**src/rtl/tag_check_pkg.sv**
```systemverilog
// Shared definitions for the instruction-cache tag-check stage.
// Holds the tag-array row geometry, the way-entry layout (valid bit on top,
// tag below it), the FSM state encoding, and small row-manipulation helpers.
package tag_check_pkg;

  localparam int unsigned TAG_WIDTH   = 7;
  localparam int unsigned NUM_WAYS    = 4;
  localparam int unsigned BLOCK_WIDTH = 8;
  localparam int unsigned ADDR_WIDTH  = 4;
  localparam int unsigned VALID_BIT   = BLOCK_WIDTH - 1;
  localparam int unsigned WAY_WIDTH   = 2;
  localparam int unsigned ROW_WIDTH   = NUM_WAYS * BLOCK_WIDTH;
  localparam int unsigned STAT_WIDTH  = 16;

  typedef logic [TAG_WIDTH-1:0]  tag_t;
  typedef logic [ADDR_WIDTH-1:0] set_t;
  typedef logic [WAY_WIDTH-1:0]  way_t;
  typedef logic [ROW_WIDTH-1:0]  row_t;
  typedef logic [NUM_WAYS-1:0]   mask_t;

  typedef enum logic [1:0] {
    StIdle   = 2'd0,
    StReq    = 2'd1,
    StWrite  = 2'd2,
    StReplay = 2'd3
  } state_e;

  // Row with one way entry overwritten by a freshly valid {1, tag} entry.
  function automatic row_t row_replace(row_t row, way_t way, tag_t tag);
    row_t r;
    r = row;
    r[way*BLOCK_WIDTH +: BLOCK_WIDTH] = {1'b1, tag};
    return r;
  endfunction

  function automatic mask_t way_onehot(way_t way);
    return mask_t'(1) << way;
  endfunction

endpackage

```
**src/rtl/tag_check_way_compare.sv**
```systemverilog
// tag_way_compare: purely combinational comparison of a request tag against
// every way entry of a tag-array row.
// Ports:
//   row_i       way entries, way k at [k*8 +: 8], bit 7 = valid
//   tag_i       request tag
//   hit_o       some valid way holds tag_i
//   way_o       lowest-index matching way (0 when no hit)
//   inv_way_o   lowest-index invalid way (0 when none)
//   any_inv_o   at least one way is invalid
module tag_way_compare
  import tag_check_pkg::*;
(
  input  logic [ROW_WIDTH-1:0] row_i,
  input  logic [TAG_WIDTH-1:0] tag_i,
  output logic                 hit_o,
  output logic [WAY_WIDTH-1:0] way_o,
  output logic [WAY_WIDTH-1:0] inv_way_o,
  output logic                 any_inv_o
);

  always_comb begin
    hit_o     = 1'b0;
    way_o     = '0;
    inv_way_o = '0;
    any_inv_o = 1'b0;
    for (int unsigned k = 0; k < NUM_WAYS; k++) begin
      // First match in ascending order wins, so later ways never override.
      if (!hit_o && row_i[k*BLOCK_WIDTH + VALID_BIT] &&
          (row_i[k*BLOCK_WIDTH +: TAG_WIDTH] == tag_i)) begin
        hit_o = 1'b1;
        way_o = WAY_WIDTH'(k);
      end
      if (!any_inv_o && !row_i[k*BLOCK_WIDTH + VALID_BIT]) begin
        any_inv_o = 1'b1;
        inv_way_o = WAY_WIDTH'(k);
      end
    end
  end

endmodule

```
**src/rtl/tag_check.sv**
```systemverilog
// tag_check: stage directly after the instruction-cache tag array.
// Compares the request tag with the four way entries of the registered row.
// Hits are reported one cycle later. A miss raises o_halt, issues a refill
// request, writes the updated row back to the tag array for one cycle and
// then replays the request as a hit (o_refilled=1).
// Ports:
//   clk, arst                 clock, asynchronous active-high reset
//   i_valid/i_tag/i_set/i_row lookup from the tag array
//   i_halt / o_halt           downstream stall in / stall to the tag array
//   o_valid/o_hit/o_refilled/o_way/o_set/o_tag   registered result
//   o_refill_req/_set/_tag/_way, i_refill_ack    refill handshake
//   o_w_valid/o_w_clk_en/o_w_addr/o_w_data/o_w_wmask  tag-array write port
// Optional: TAG_CHECK_STATS_EN adds o_hit_count / o_miss_count, saturating
// counters of accepted lookups (replays excluded).
module tag_check
  import tag_check_pkg::*;
(
  input  logic                  clk,
  input  logic                  arst,
  input  logic                  i_valid,
  input  logic [TAG_WIDTH-1:0]  i_tag,
  input  logic [ADDR_WIDTH-1:0] i_set,
  input  logic [ROW_WIDTH-1:0]  i_row,
  input  logic                  i_halt,
  output logic                  o_halt,
  output logic                  o_valid,
  output logic                  o_hit,
  output logic                  o_refilled,
  output logic [WAY_WIDTH-1:0]  o_way,
  output logic [ADDR_WIDTH-1:0] o_set,
  output logic [TAG_WIDTH-1:0]  o_tag,
  output logic                  o_refill_req,
  output logic [ADDR_WIDTH-1:0] o_refill_set,
  output logic [TAG_WIDTH-1:0]  o_refill_tag,
  output logic [WAY_WIDTH-1:0]  o_refill_way,
  input  logic                  i_refill_ack,
  output logic                  o_w_valid,
  output logic                  o_w_clk_en,
  output logic [ADDR_WIDTH-1:0] o_w_addr,
  output logic [ROW_WIDTH-1:0]  o_w_data,
`ifdef TAG_CHECK_STATS_EN
  output logic [STAT_WIDTH-1:0] o_hit_count,
  output logic [STAT_WIDTH-1:0] o_miss_count,
`endif
  output logic [NUM_WAYS-1:0]   o_w_wmask
);

  state_e state_q, state_d;
  way_t   ctr_q, ctr_d;

  // Miss context, also presented on the refill request outputs.
  set_t   cap_set_q, cap_set_d;
  tag_t   cap_tag_q, cap_tag_d;
  row_t   cap_row_q, cap_row_d;
  way_t   victim_q, victim_d;
  logic   refill_req_q, refill_req_d;

  // Result registers, frozen while downstream stalls.
  logic   valid_q, valid_d;
  logic   hit_q, hit_d;
  logic   refilled_q, refilled_d;
  way_t   way_q, way_d;
  set_t   set_q, set_d;
  tag_t   tag_q, tag_d;

  // Tag-array write port.
  logic   w_valid_q, w_valid_d;
  set_t   w_addr_q, w_addr_d;
  row_t   w_data_q, w_data_d;
  mask_t  w_wmask_q, w_wmask_d;

  logic   cmp_hit;
  way_t   cmp_way;
  way_t   cmp_inv_way;
  logic   cmp_any_inv;
  logic   accept;

  tag_way_compare u_compare (
    .row_i     (i_row),
    .tag_i     (i_tag),
    .hit_o     (cmp_hit),
    .way_o     (cmp_way),
    .inv_way_o (cmp_inv_way),
    .any_inv_o (cmp_any_inv)
  );

  assign accept = (state_q == StIdle) && i_valid && !i_halt;

  always_comb begin
    state_d      = state_q;
    ctr_d        = ctr_q;
    cap_set_d    = cap_set_q;
    cap_tag_d    = cap_tag_q;
    cap_row_d    = cap_row_q;
    victim_d     = victim_q;
    refill_req_d = refill_req_q;
    valid_d      = valid_q;
    hit_d        = hit_q;
    refilled_d   = refilled_q;
    way_d        = way_q;
    set_d        = set_q;
    tag_d        = tag_q;
    w_valid_d    = 1'b0;
    w_addr_d     = '0;
    w_data_d     = '0;
    w_wmask_d    = '0;

    unique case (state_q)
      StIdle: begin
        if (!i_halt) begin
          if (i_valid) begin
            valid_d    = 1'b1;
            refilled_d = 1'b0;
            set_d      = i_set;
            tag_d      = i_tag;
            if (cmp_hit) begin
              hit_d = 1'b1;
              way_d = cmp_way;
            end else begin
              // Miss indication pulse; way is not meaningful here.
              hit_d        = 1'b0;
              way_d        = '0;
              cap_set_d    = i_set;
              cap_tag_d    = i_tag;
              cap_row_d    = i_row;
              victim_d     = cmp_any_inv ? cmp_inv_way : ctr_q;
              refill_req_d = 1'b1;
              state_d      = StReq;
            end
          end else begin
            valid_d    = 1'b0;
            hit_d      = 1'b0;
            refilled_d = 1'b0;
          end
        end
      end

      StReq: begin
        if (!i_halt) begin
          valid_d    = 1'b0;
          hit_d      = 1'b0;
          refilled_d = 1'b0;
        end
        if (i_refill_ack) begin
          refill_req_d = 1'b0;
          ctr_d        = ctr_q + 1'b1;
          w_valid_d    = 1'b1;
          w_addr_d     = cap_set_q;
          w_data_d     = row_replace(cap_row_q, victim_q, cap_tag_q);
          w_wmask_d    = way_onehot(victim_q);
          state_d      = StWrite;
        end
      end

      StWrite: begin
        if (!i_halt) begin
          valid_d    = 1'b0;
          hit_d      = 1'b0;
          refilled_d = 1'b0;
        end
        state_d = StReplay;
      end

      StReplay: begin
        if (!i_halt) begin
          valid_d    = 1'b1;
          hit_d      = 1'b1;
          refilled_d = 1'b1;
          way_d      = victim_q;
          set_d      = cap_set_q;
          tag_d      = cap_tag_q;
          state_d    = StIdle;
        end
      end

      default: state_d = StIdle;
    endcase
  end

  always_ff @(posedge clk or posedge arst) begin
    if (arst) begin
      state_q      <= StIdle;
      ctr_q        <= '0;
      cap_set_q    <= '0;
      cap_tag_q    <= '0;
      cap_row_q    <= '0;
      victim_q     <= '0;
      refill_req_q <= 1'b0;
      valid_q      <= 1'b0;
      hit_q        <= 1'b0;
      refilled_q   <= 1'b0;
      way_q        <= '0;
      set_q        <= '0;
      tag_q        <= '0;
      w_valid_q    <= 1'b0;
      w_addr_q     <= '0;
      w_data_q     <= '0;
      w_wmask_q    <= '0;
    end else begin
      state_q      <= state_d;
      ctr_q        <= ctr_d;
      cap_set_q    <= cap_set_d;
      cap_tag_q    <= cap_tag_d;
      cap_row_q    <= cap_row_d;
      victim_q     <= victim_d;
      refill_req_q <= refill_req_d;
      valid_q      <= valid_d;
      hit_q        <= hit_d;
      refilled_q   <= refilled_d;
      way_q        <= way_d;
      set_q        <= set_d;
      tag_q        <= tag_d;
      w_valid_q    <= w_valid_d;
      w_addr_q     <= w_addr_d;
      w_data_q     <= w_data_d;
      w_wmask_q    <= w_wmask_d;
    end
  end

`ifdef TAG_CHECK_STATS_EN
  logic [STAT_WIDTH-1:0] hit_cnt_q, hit_cnt_d;
  logic [STAT_WIDTH-1:0] miss_cnt_q, miss_cnt_d;

  always_comb begin
    hit_cnt_d  = hit_cnt_q;
    miss_cnt_d = miss_cnt_q;
    if (accept && cmp_hit && (hit_cnt_q != '1)) begin
      hit_cnt_d = hit_cnt_q + 1'b1;
    end
    if (accept && !cmp_hit && (miss_cnt_q != '1)) begin
      miss_cnt_d = miss_cnt_q + 1'b1;
    end
  end

  always_ff @(posedge clk or posedge arst) begin
    if (arst) begin
      hit_cnt_q  <= '0;
      miss_cnt_q <= '0;
    end else begin
      hit_cnt_q  <= hit_cnt_d;
      miss_cnt_q <= miss_cnt_d;
    end
  end

  assign o_hit_count  = hit_cnt_q;
  assign o_miss_count = miss_cnt_q;
`else
  logic unused_accept;
  assign unused_accept = accept;
`endif

  assign o_halt       = (state_q != StIdle) | i_halt;
  assign o_valid      = valid_q;
  assign o_hit        = hit_q;
  assign o_refilled   = refilled_q;
  assign o_way        = way_q;
  assign o_set        = set_q;
  assign o_tag        = tag_q;
  assign o_refill_req = refill_req_q;
  assign o_refill_set = cap_set_q;
  assign o_refill_tag = cap_tag_q;
  assign o_refill_way = victim_q;
  assign o_w_valid    = w_valid_q;
  assign o_w_clk_en   = w_valid_q;
  assign o_w_addr     = w_addr_q;
  assign o_w_data     = w_data_q;
  assign o_w_wmask    = w_wmask_q;

endmodule

```
**config.mk**
```make
export PLATFORM = asap7
export DESIGN_NAME = tag_check
export DESIGN_NICKNAME = d
export VERILOG_FILES = /design/src/rtl/tag_check_pkg.sv /design/src/rtl/tag_check_way_compare.sv /design/src/rtl/tag_check.sv
export SDC_FILE = /design/constraint.sdc
export NUM_CORES = 1
export LEC_CHECK = 0
export BUFFER_PORTS_ARGS = -buffer_cell BUFx2_ASAP7_75t_R
export CORE_MARGIN = 1
export CORE_UTILIZATION = 55
export CORNER = TC
export CTS_CLUSTER_DIAMETER = 10
export DETAILED_ROUTE_END_ITERATION = 10
export HOLD_SLACK_MARGIN = 6.0
export PLACE_DENSITY = 0.8
export SYNTH_ARGS = -nofsm -noshare
export SYNTH_HDL_FRONTEND = slang
export SYNTH_SLANG_ARGS = --single-unit
```
**constraint.sdc**
```tcl
# times in ps, capacitances in fF
create_clock -name clk -period 750 [get_ports clk]
set_clock_uncertainty 20 [all_clocks]
set_input_delay 187.5 -clock clk [delete_from_list [all_inputs] [get_ports clk]]
set_output_delay 187.5 -clock clk [all_outputs]
set_load 3 [all_outputs]
```
# --- Yosys cells after proc, flatten, opt, wreduce, memory -nomap -nowiden ---
# Cells that the tools add are included.
totals:
  latchBits: 0
  input_bits: 48
  out_inout_bits: 73
  mem_bits_ro: 0
  memories: 0
  word_cells: 128
  ff_bits: 107
  mem_bits_rw: 0
op_classes:
  n_reduce_logical: 31
  n_eq_ne: 14
  add_sub_neg: 2
  magnitude_cmp: 0
  mux: 58
  shift: 3
  div: 0
  mul: 0
  n_bitwise: 3
op_table:
  columns: ["op", "n"]
  rows:
  - ["2-to-1 mux 32 bit", 2]
  - ["negator 5 -> 34 bit", 1]
  - ["variable shift 8 x 34 -> 32 bit, first input constant", 1]
  - ["variable part select 8 x 34 -> 32 bit", 1]
  - ["bitwise mux 32 bit", 1]
  - ["equality test 7 bit", 4]
  - ["2-to-1 mux 2 bit", 14]
  - ["2-to-1 mux 4 bit", 7]
  - ["2-to-1 mux 1 bit", 23]
  - ["2-to-1 mux 7 bit", 3]
  - ["inequality test 2 bit, second input constant", 7]
  - ["one-hot mux 7 bit (2 select lines)", 1]
  - ["logical AND 1 bit", 10]
  - ["AND reduction 5 bit", 2]
  - ["zero test 1 bit", 8]
  - ["one-hot mux 2 bit (4 select lines)", 1]
  - ["one-hot mux 4 bit (2 select lines)", 1]
  - ["AND reduction 4 bit", 2]
  - ["one-hot mux 1 bit (3 select lines)", 2]
  - ["nonzero test 2 bit", 3]
  - ["equality test 2 bit, second input constant", 2]
  - ["one-hot mux 1 bit (2 select lines)", 2]
  - ["one-hot mux 2 bit (2 select lines)", 1]
  - ["AND reduction 2 bit", 2]
  - ["9 further kinds", 10]

# --- Longest topological paths before layout ---
# Gate-level depths: netlist of run 1.
depth:
  ltp_word: 19
  depth_mapped: 8
  mapped_depth_nobuf: 6

# --- By module ---
# Synthesis of run 1 repeated with hierarchy kept, for this count alone.
unflattened:
  hier_cells: 519
  area_unflattened_um2: 78.805
by_module_without_submodules:
  columns: ["mod", "cells_per_inst", "instances", "seq_area_each_um2", "area_each_um2"]
  rows:
  - ["tag_check", 458, 1, 40.562, 70.626]
  - ["tag_way_compare", 61, 1, 0.000, 8.179]

# --- Worst setup path before layout of run 1 ---
# No wires, ideal clock.
synth_timing:
  path_type: "in2reg"
  start: "input i_tag[1]"
  end: "register cap_row_q[23]"
  required_ps: 705.8
  slack_ps: 307.0
  n_path_buf: 2
  t_arrival_ps: 398.8
  setup_time_ps: 24.2
  cell_stages: 8
  cell_sequence: "XOR2x2 OR4x1 OR5x1 AND4x1 BUFx6f BUFx6f AND2x2 AOI21x1"
synth_via:
  elab_chain_cells: 17
  elab_cells_between_ends: 20
  cone_classes: "eq/ne: 4; mux: 4; bitwise: 1; reduce/logical: 11"
synth_rtl:
  columns: ["element", "line_no", "source"]
  rows:
  - ["start: declaration", "tag_check.sv:21", "input logic [TAG_WIDTH-1:0] i_tag,"]
  - ["equality test 7 bit", "tag_check_way_compare.sv:29", "(row_i[k*BLOCK_WIDTH +: TAG_WIDTH] == tag_i)) begin"]
  - ["logical AND 1 bit", "tag_check_way_compare.sv:28", "if (!hit_o && row_i[k*BLOCK_WIDTH + VALID_BIT] &&"]
  - ["2-to-1 mux 1 bit", "tag_check_way_compare.sv:28", null]
  - ["zero test 1 bit", "tag_check_way_compare.sv:28", null]
  - ["logical AND 1 bit (2 in a row)", "tag_check_way_compare.sv:28", null]
  - ["2-to-1 mux 1 bit", "tag_check_way_compare.sv:28", null]
  - ["zero test 1 bit", "tag_check_way_compare.sv:28", null]
  - ["logical AND 1 bit (2 in a row)", "tag_check_way_compare.sv:28", null]
  - ["2-to-1 mux 1 bit", "tag_check_way_compare.sv:28", null]
  - ["zero test 1 bit", "tag_check_way_compare.sv:28", null]
  - ["logical AND 1 bit (2 in a row)", "tag_check_way_compare.sv:28", null]
  - ["2-to-1 mux 1 bit (*)", "tag_check_way_compare.sv:28", null]
  - ["NOT 1 bit (no line) (*)", null, null]
  - ["AND reduction 4 bit (no line) (*)", null, null]
  - ["end signal: assignment", "tag_check.sv:204", "cap_row_q <= cap_row_d;"]
  - ["end: declaration", "tag_check.sv:54", "row_t cap_row_q, cap_row_d;"]
# Mark *: on every way between the ends. The rest lies on a longest branch, timed or not.
# A chain may end at the register's enable or synchronous reset.

# --- Worst setup path after layout of run 1 ---
layout_timing:
  start: "input i_tag[6]"
  end: "register victim_q[1] (netlist: o_refill_way[1])"
layout_via:
  elab_chain_cells: 17
  elab_cells_between_ends: 20
  cone_classes: "eq/ne: 4; mux: 4; bitwise: 1; reduce/logical: 11"
layout_rtl:
  columns: ["element", "line_no", "source"]
  rows:
  - ["equality test 7 bit", "tag_check_way_compare.sv:29", null]
  - ["logical AND 1 bit", "tag_check_way_compare.sv:28", null]
  - ["2-to-1 mux 1 bit", "tag_check_way_compare.sv:28", null]
  - ["zero test 1 bit", "tag_check_way_compare.sv:28", null]
  - ["logical AND 1 bit (2 in a row)", "tag_check_way_compare.sv:28", null]
  - ["2-to-1 mux 1 bit", "tag_check_way_compare.sv:28", null]
  - ["zero test 1 bit", "tag_check_way_compare.sv:28", null]
  - ["logical AND 1 bit (2 in a row)", "tag_check_way_compare.sv:28", null]
  - ["2-to-1 mux 1 bit", "tag_check_way_compare.sv:28", null]
  - ["zero test 1 bit", "tag_check_way_compare.sv:28", null]
  - ["logical AND 1 bit (2 in a row)", "tag_check_way_compare.sv:28", null]
  - ["2-to-1 mux 1 bit (*)", "tag_check_way_compare.sv:28", null]
  - ["NOT 1 bit (no line) (*)", null, null]
  - ["AND reduction 4 bit (no line) (*)", null, null]
  - ["end signal: assignment", "tag_check.sv:205", "victim_q <= victim_d;"]
  - ["end: declaration", "tag_check.sv:55", "way_t victim_q, victim_d;"]
# Marked as above.

==> flow_summary_export.csv, run 1 <==
group,metric,value,unit
logic_synthesis,synth_common_cells,"INVx1_ASAP7_75t_R (110), DFFASRHQNx1_ASAP7_75t_R (107), OR2x2_ASAP7_75t_R (51), OA21x2_ASAP7_75t_R (47), OA211x2_ASAP7_75t_R (40)",
clock_tree,clk_pin_slew_worst_paths,27,ps
clock_tree,number_of_buffers_added_by_the_clock_tree_synthesis_step,9,
final_layout,drive_above_1_share,43.31,%
die,die_h,13.78,um
setup_path,critPathLaunchType,"input pin",
final_layout,design.final.nets,777,
sta,finalSetupTns,0,ps
hold_path,hold_depth,1,
sta,worstMarginPinSlew,224.4,ps
global_route,grt_first_pass_wirelength,2535,um
die,rows,43,
die,die_area,189.9,um^2
logic_synthesis,synth_most_common_cell,"INVx1_ASAP7_75t_R",
setup_path,rr_worst_depth,5,
setup_path,critPathArrivalTime,533,ps
clock_tree,cts_buffer_depth,2,
sta,rsz_0062_raised_after_global_routing,"false",
logic_synthesis,ys_async_sr_fraction,100.0,%
logic_synthesis,yosys.area.top_type_share,53.13,%
clock_tree,insertion_delay,66,ps
setup_path,setup.reg_to_reg.worst_slack,332,ps
final_layout,fillCellCount,730,
detailed_routing,routed_wl,1630,um
clock_tree,postCtsSetupBuffers,0,
sta,fmax,1979,MHz
sta,hold_ws,37.48,ps
hold_path,hold_path.startpoint,"o_way[0]",
logic_synthesis,yosysUniqueCellTypes,27,
final_layout,num_antenna_cells,0,
logic_synthesis,synth_xor_area_share,6.092,%
placed_design,io_buffers,120,
die,ios,121,
placed_design,hpwl,1208,um
logic_synthesis,yosys.area_share.simple,13.25,%
detailed_routing,drc,0,
detailed_routing,vias_per_cell,6.511,
detailed_routing,m4RoutedLength,183,um
logic_synthesis,main_combinational_cell_family_by_area_after_synthesis,"compound AO/OA/AOI/OAI gates",
die,fp.dieW,13.78,um
power,max-vdd-ir-drop,2.905,mV
placed_design,detailedPlace.worstSlack,182.8,ps
setup_path,worstSetupEndpointType,"register",
global_route,via_count_of_the_first_global_routing_pass,4966,
global_route,globalRouteTotalUtil,10.57,%
global_route,grt_start_max_net_pins,55,
clock_tree,cts.htree.levels,3,
sta,timing_max_transition_violations_final,0,
sta,layout_setup_ws,244.6,ps
power,power.leakage,59.78,nW
logic_synthesis,synth_area_leaders,"DFFASRHQNx1_ASAP7_75t_R (53%), INVx1_ASAP7_75t_R (6.3%), OA21x2_ASAP7_75t_R (6.3%)",
logic_synthesis,yosys.area.top_type,"DFFASRHQNx1_ASAP7_75t_R",
setup_path,worstReg2RegEnd,"o_refill_way[1]",
logic_synthesis,synth-compound-area-share,18.11,%
detailed_routing,initial_drc_count,118,
setup_path,timing.rr.start,"state_q[1]",
sta,layout_worst_path_cycle_share,67.39,%
detailed_routing,wirelength_m2,538,um
global_route,gr-total-overflow,0,
clock_tree,tritoncts,"built",
hold_path,timing.hold.worst.class,"reg -> reg",
sta,setup_violations,0,
logic_synthesis,synthesis.instances,513,
detailed_routing,drt_pass1_iterations,4,
sta,max_slew_margin,29.86,%
logic_synthesis,synthAdderAreaFrac,0,%
clock_tree,cts_num_sinks,107,
detailed_routing,wire_per_inst,1.993,um
logic_synthesis,ys_seq_area_share,53.13,%
setup_path,setup.worst_path.class,"in -> reg",
sta,count_of_endpoints_failing_hold_in_the_final_timing_report,0,
hold_path,min_to,"o_way[0]",
die,coreArea,136.0,um^2
logic_synthesis,postSynth.topFlopCell,"DFFASRHQNx1_ASAP7_75t_R",
logic_synthesis,ys_ff_latch,107,
logic_synthesis,yosys_warnings,1,
sta,layout_min_cycle_time,505.4,ps
setup_path,cp_max_fo,27,
run_status,run_status,"complete, no violations",
setup_path,required,778,ps
job,maxCapViolCount,0,
logic_synthesis,mean_syn_cell_area,0.1488,um^2
detailed_routing,num_vias,5326,
final_layout,areaGrowthSynthToFinish,19.71,%
power,total_power,0.0007222,W
placed_design,finalWeightedCongestion,0.6266,
detailed_routing,m3RoutedLength,825,um
clock_tree,holdBufCountCts,0,
clock_tree,cts_root_buf,"BUFx4_ASAP7_75t_R",
power,power.density,7903,nW/um^2
die,initial_utilization,56.11,%
clock_tree,resize_count_post_cts,0,
detailed_routing,drtAntennaViolNets,0,
logic_synthesis,syn-cell-area,76.34,um^2
## per-layer routing
layer	share of wire (%)	GRT usage [%]
M2	33	23.35
M3	51	21.78
M4	11	2.320
M5	5.1	4.475
M6	0	0
M7	0	0
## worst max-delay path: stages
cell	delay [ps]
BUFx2_ASAP7_75t_R	26
XNOR2x2_ASAP7_75t_R	40
AND4x1_ASAP7_75t_R	24
AOI22x1_ASAP7_75t_R	22
AND4x1_ASAP7_75t_R	111
BUFx3_ASAP7_75t_R	61
AND4x1_ASAP7_75t_R	37
AO21x1_ASAP7_75t_R	17
## layout make-up
type	count	area, um^2	share of cell area, %
clock buffer	14	1.283	1.404
inverter	110	4.841	5.297
multi-input combinational	272	28.59	31.29
sequential	107	40.56	44.38
tap	86	2.508	2.744
tie	107	4.680	5.121
timing repair buffer	122	8.923	9.764
## through the flow
step | cells | utilization (%) | area [um^2]
floorplan | 619 | - | 80.98
global placement | 804 | 66.23 | 90.10
detailed placement | 804 | 66.23 | 90.10
CTS | 818 | 67.17 | 91.39
global route | 818 | 67.17 | 91.39
finish | 818 | 67.17 | 91.39
## sequential cells by signal, summed over array words and instances (netlist names), 4 cells and up
register,flops
cap_row_q,32
o_w_data,32
o_refill_tag,7
o_tag,7
o_refill_set,4
o_set,4
o_w_addr,4
o_w_wmask,4
## cells by family (layout without fill, tap and decap cells)
group                     after synthesis  count (layout)
AOI/OAI and AO/OA                     131             131
xor gates and xnor gates               29              29
buffers and inverters                 133             246
DFF                                   107             107
other                                   1             107
and+or+nand+nor                       112             112
## worst max path at each step
stage                      end  slack, ps  startpoint
5_1_grt        o_refill_way[1]        240    i_tag[6]
4_1_cts        o_refill_way[1]        254    i_tag[3]
2_1_floorplan     cap_row_q[0]        257        arst
3_3_place_gp   o_refill_way[1]        187    i_tag[5]
6_report       o_refill_way[1]        245    i_tag[6]
3_5_place_dp   o_refill_way[1]        183    i_tag[3]
## report_power, final
part	internal [W]	switching, W	leakage [nW]
combinational	0.000173	0.000185	40.5
clock	0.0000283	0.0000493	1.42
sequential	0.000249	0.0000380	17.9
total	0.000450	0.000272	59.8
## cells in the final DEF, fill, tap and decap left out, types with 13 or more instances in the layout
cell,Yosys,final
TIEHIx1_ASAP7_75t_R,1,107
NAND2x1_ASAP7_75t_R,24,24
XNOR2x2_ASAP7_75t_R,16,16
OA211x2_ASAP7_75t_R,40,40
DFFASRHQNx1_ASAP7_75t_R,107,107
OR2x2_ASAP7_75t_R,51,51
BUFx2_ASAP7_75t_R,14,125
INVx1_ASAP7_75t_R,110,109
XOR2x2_ASAP7_75t_R,13,13
OA21x2_ASAP7_75t_R,47,47
AO21x1_ASAP7_75t_R,29,29
No activity file was read; power rests on OpenSTA's default activity.
==> run 2: changes to the inputs <==
==> constraint.sdc (replaced) <==
# times in ps, capacitances in fF
create_clock -name clk -period 470 [get_ports clk]
set_clock_uncertainty 20 [all_clocks]
set_input_delay 117.5 -clock clk [delete_from_list [all_inputs] [get_ports clk]]
set_output_delay 117.5 -clock clk [all_outputs]
set_load 3 [all_outputs]
==> run 2 against run 1 <==
Against the previous run: critical path type is now reg -> out; combinational power up 63%; total power up 65%; non-clock buffer count up 6; worst hold slack worse by 0.94 ps; largest cell class unchanged; via count up 1.2%; first-iteration DRC count up 52%; count of clock-buffer cells in the layout up 2; utilization up 0.92 points; die area unchanged.
==> flow_summary_export.csv, run 2 (synthesis gave the netlist of run 1 again) <==
group,metric,value,unit
detailed_routing,routed_wl,1655,um
sta,timing_max_transition_violations_final,0,
die,initial_utilization,56.11,%
sta,finalSetupTns,0,ps
setup_path,critPathArrivalTime,279,ps
power,power.density,12840,nW/um^2
final_layout,fillCellCount,701,
clock_tree,resize_count_post_cts,0,
clock_tree,postCtsSetupBuffers,0,
setup_path,worstSetupEndpointType,"primary output",
sta,layout_min_cycle_time,416.3,ps
detailed_routing,drc,0,
sta,layout_worst_path_cycle_share,88.58,%
final_layout,areaGrowthSynthToFinish,21.35,%
final_layout,layout_commonest_cell,"BUFx2_ASAP7_75t_R",
detailed_routing,vias_per_cell,6.524,
clock_tree,cts_num_sinks,107,
power,max-vdd-ir-drop,4.877,mV
global_route,gr-total-overflow,0,
power,internal_power,0.0007485,W
hold_path,hold_depth,1,
power,switchingPower,0.0004410,W
hold_path,hold_path.startpoint,"o_way[1]",
setup_path,required,333,ps
placed_design,placement.cell_area,90.75,um^2
setup_path,critPathLaunchType,"register",
placed_design,finalWeightedCongestion,0.5981,
final_layout,design.final.nets,783,
setup_path,setup.worst_path.class,"reg -> out",
clock_tree,cts.htree.levels,3,
final_layout,utilization,68.10,%
placed_design,hpwl,1227,um
final_layout,most-common-layout-cells,"BUFx2_ASAP7_75t_R (123), INVx1_ASAP7_75t_R (109), DFFASRHQNx1_ASAP7_75t_R (107), TIEHIx1_ASAP7_75t_R (107), OR2x2_ASAP7_75t_R (51)",
clock_tree,holdBufCountCts,0,
detailed_routing,initial_drc_count,179,
power,power.share.clock,13.0,%
power,power.leakage,62.04,nW
clock_tree,cts_root_buf,"BUFx4_ASAP7_75t_R",
clock_tree,insertion_delay,66,ps
die,rows,43,
clock_tree,cts_buffer_depth,2,
sta,fmax,2402,MHz
power,power.share.combinational,49.0,%
sta,setup_violations,0,
power,switching_share,37.07,%
global_route,via_count_of_the_first_global_routing_pass,4972,
placed_design,io_buffers,120,
global_route,grt_start_max_net_pins,70,
sta,rsz_0062_raised_after_global_routing,"false",
final_layout,num_antenna_cells,0,
clock_tree,number_of_buffers_added_by_the_clock_tree_synthesis_step,9,
detailed_routing,drtAntennaViolNets,0,
sta,max_slew_margin,52.70,%
die,fp.dieW,13.78,um
clock_tree,tritoncts,"built",
detailed_routing,drt_pass1_iterations,3,
setup_path,timing.rr.start,"state_q[0]",
die,coreArea,136.0,um^2
hold_path,timing.hold.worst.class,"reg -> reg",
hold_path,min_to,"o_way[1]",
final_layout,drive_above_1_share,43.92,%
global_route,grt_first_pass_wirelength,2564,um
global_route,globalRouteTotalUtil,10.65,%
setup_path,cp_max_fo,12,
job,maxCapViolCount,0,
clock_tree,clk_pin_slew_worst_paths,29,ps
detailed_routing,num_vias,5389,
die,die_area,189.9,um^2
detailed_routing,wire_per_inst,2.004,um
setup_path,rr_worst_depth,6,
power,total_power,0.001190,W
sta,count_of_endpoints_failing_hold_in_the_final_timing_report,0,
run_status,run_status,"complete, no violations",
die,ios,121,
final_layout,post-route-cell-area,92.64,um^2
die,die_h,13.78,um
power,sequentialPowerShare,38.0,%
sta,worstMarginPinSlew,151.4,ps
setup_path,worstReg2RegEnd,"o_way[0]",
setup_path,setup.reg_to_reg.worst_slack,131,ps
run 2: cell count changes in the layout (fill, tap and decap cells not counted):
cell,before,now
BUFx6f_ASAP7_75t_R,0,2
BUFx10_ASAP7_75t_R,0,2
BUFx3_ASAP7_75t_R,2,6
BUFx2_ASAP7_75t_R,125,123
BUFx8_ASAP7_75t_R,0,2
run 2: layout make-up:
cell class                 count  area [um^2]  area share [%]
timing repair buffer         128        9.564           10.32
multi-input combinational    272        28.59           30.86
tap                           86        2.508           2.707
tie                          107        4.680           5.052
inverter                     110        4.841           5.225
sequential                   107        40.56           43.78
clock buffer                  16        1.895           2.046
run 2: how the worst max path moves through the flow:
stage,start,endpoint,slack [ps]
floorplan,arst,cap_row_q[0],47
global placement,i_tag[5],cap_row_q[28],43
detailed placement,i_tag[5],o_refill_tag[5],39
CTS,o_refill_way[1],o_refill_way[1],55
global route,o_refill_way[1],o_refill_way[1],45
finish,o_refill_way[1],o_refill_way[1],54
run 2: stage by stage:
step	setup WS, ps	cells	hold slack, ps
after global placement	42.87	810	37.49
after detailed placement	39.15	810	37.75
after global routing	44.55	826	39.76
final	53.68	826	36.54
after CTS	54.98	826	36.77
after floorplan	47.37	619	35.17
run 2: power groups by stage:
stage	Sequential (W)	Combinational [W]	Clock, W
floorplan	0.000450	0.000467	0
global placement	0.000459	0.000572	0
detailed placement	0.000461	0.000579	0
CTS	0.000452	0.000581	0.000155
global route	0.000458	0.000606	0.000163
finish	0.000452	0.000583	0.000154
run 2: per-layer routing:
layer	track usage (%)	vias to the layer above	wire length, um
M2	23.41	2901	523
M4	2.755	90	207
M1	-	1950	-
M7	0	-	0
M5	4.475	0	87
M3	21.74	448	837
M6	0	0	0
run 2: worst max-delay path, stage by stage (launching register included):
cell and delay (ps):
DFFASRHQNx1_ASAP7_75t_R 106, INVx1_ASAP7_75t_R 65, BUFx2_ASAP7_75t_R 40
==> run 3: changes to the inputs <==
--- a/config.mk
+++ b/config.mk
@@ -5,7 +5,7 @@
 export SDC_FILE = /design/constraint.sdc
 export NUM_CORES = 1
 export LEC_CHECK = 0
-export BUFFER_PORTS_ARGS = -buffer_cell BUFx2_ASAP7_75t_R
+export BUFFER_PORTS_ARGS = -buffer_cell BUFx4_ASAP7_75t_R
 export CORE_MARGIN = 1
 export CORE_UTILIZATION = 55
 export CORNER = TC
==> run 3 against run 2 <==
Against the previous run: first-iteration DRC count fell by 38%; global-route usage increased by 0.19 points; non-clock buffer count unchanged; routed wire length fell by 0.54%; via count decreased by 1.8%; largest cell class unchanged; cell area rose by 4.0%; utilization up 2.7 points; worst hold slack lost 0.34 ps; worst setup slack worse by 12 ps; critical path depth unchanged; die area stayed put.
==> flow_summary_export.csv, run 3 (synthesis gave the netlist of run 1 again) <==
group,metric,value,unit
setup_path,crit_path_max_delay_cell_type,"DFFASRHQNx1_ASAP7_75t_R",
final_layout,num_antenna_cells,0,
clock_tree,postCtsSetupBuffers,0,
final_layout,design.final.nets,783,
sta,worstMarginPinSlew,274.4,ps
setup_path,worst_path_largest_cell_delay,107,ps
detailed_routing,drc,0,
sta,count_of_endpoints_failing_hold_in_the_final_timing_report,0,
global_route,globalRouteTotalUtil,10.84,%
global_route,gr-total-overflow,0,
setup_path,setup.worst_path.class,"reg -> out",
die,ios,121,
sta,timing_max_transition_violations_final,0,
detailed_routing,routed_wl,1646,um
clock_tree,tritoncts,"built",
setup_path,critPathLaunchType,"register",
job,maxCapViolCount,0,
die,die_h,13.78,um
detailed_routing,initial_drc_count,111,
sta,layout_min_cycle_time,428.0,ps
sta,finalSetupTns,0,ps
final_layout,most-common-layout-cells,"BUFx4_ASAP7_75t_R (129), INVx1_ASAP7_75t_R (109), DFFASRHQNx1_ASAP7_75t_R (107), TIEHIx1_ASAP7_75t_R (107), OR2x2_ASAP7_75t_R (51)",
setup_path,required,333,ps
sta,fmax,2336,MHz
clock_tree,cts_buffer_depth,2,
hold_path,timing.hold.worst.class,"reg -> reg",
placed_design,finalWeightedCongestion,0.5976,
sta,rsz_0062_raised_after_global_routing,"false",
die,fp.dieW,13.78,um
setup_path,critPathArrivalTime,291,ps
die,die_area,189.9,um^2
clock_tree,insertion_delay,67,ps
final_layout,drive_above_1_share,43.92,%
power,power.leakage,70.15,nW
clock_tree,clk_pin_slew_worst_paths,29,ps
setup_path,setup.reg_to_reg.worst_slack,117,ps
power,max-vdd-ir-drop,5.151,mV
setup_path,path_delay_family,"buffers and inverters",
die,initial_utilization,56.11,%
sta,hold_ws,36.20,ps
detailed_routing,drtAntennaViolNets,0,
run_status,run_status,"complete, no violations",
sta,max_slew_margin,14.26,%
final_layout,layout_commonest_cell,"BUFx4_ASAP7_75t_R",
clock_tree,holdBufCountCts,0,
placed_design,hpwl,1227,um
placed_design,io_buffers,120,
detailed_routing,drt_pass1_iterations,4,
detailed_routing,wire_per_inst,1.993,um
die,coreArea,136.0,um^2
final_layout,utilization,70.81,%
global_route,grt_first_pass_wirelength,2586,um
clock_tree,number_of_buffers_added_by_the_clock_tree_synthesis_step,9,
die,rows,43,
clock_tree,cts.htree.levels,3,
setup_path,worstPathCellList,"INVx1 -> BUFx4",
clock_tree,cts_num_sinks,107,
power,power.density,12850,nW/um^2
sta,setup_violations,0,
detailed_routing,num_vias,5293,
setup_path,worstSetupEndpointType,"primary output",
clock_tree,cts_root_buf,"BUFx4_ASAP7_75t_R",
detailed_routing,vias_per_cell,6.408,
final_layout,areaGrowthSynthToFinish,26.18,%
global_route,via_count_of_the_first_global_routing_pass,4959,
setup_path,path_buf_inv,2,
sta,layout_worst_path_cycle_share,91.07,%
global_route,grt_start_max_net_pins,108,
setup_path,cp_max_fo,12,
power,total_power,0.001238,W
clock_tree,resize_count_post_cts,0,
run 3: stage by stage:
stage / cells / instance area, um^2 / setup slack, ps
finish: 826 / 96.33 / 41.95
global route: 826 / 96.33 / 30.11
CTS: 826 / 96.33 / 42.38
detailed placement: 810 / 94.30 / 32.41
global placement: 810 / 94.30 / 36.35
floorplan: 619 / 80.98 / 47.37
run 3: final timing paths:
| check | from | end | depth (start not counted) |
|---|---|---|---|
| max | o_refill_way[1] | o_refill_way[1] | 2 |
| max reg2reg | state_q[1] | cap_row_q[13] | 5 |
| min in group asynchronous | arst | o_w_data[28] | 3 |
| min reg2reg | o_way[1] | o_way[1] | 1 |
| max in group asynchronous | arst | cap_row_q[12] | 3 |
| min | o_way[1] | o_way[1] | 1 |
run 3: cell type report:
class	count	area, um^2
multi-input combinational	272	28.59
sequential	107	40.56
tie	107	4.680
timing repair buffer	128	13.12
clock buffer	14	1.881
clock inverter	2	0.1458
fill	717	39.72
tap	86	2.508
inverter	110	4.841
run 3: per-layer routing:
metal	GRT usage, %	vias to the layer above	wire length, um
M4	2.444	87	187
M1	-	1950	-
M7	0	-	0
M5	4.410	0	80
M2	23.94	2823	531
M3	22.42	433	846
M6	0	0	0
run 3: power by group:
part           internal, W  switching, W  total, W
Clock            0.0000772     0.0000847  0.000162
Sequential        0.000397     0.0000608  0.000458
Combinational     0.000321      0.000297  0.000619
Total             0.000795      0.000443   0.00124
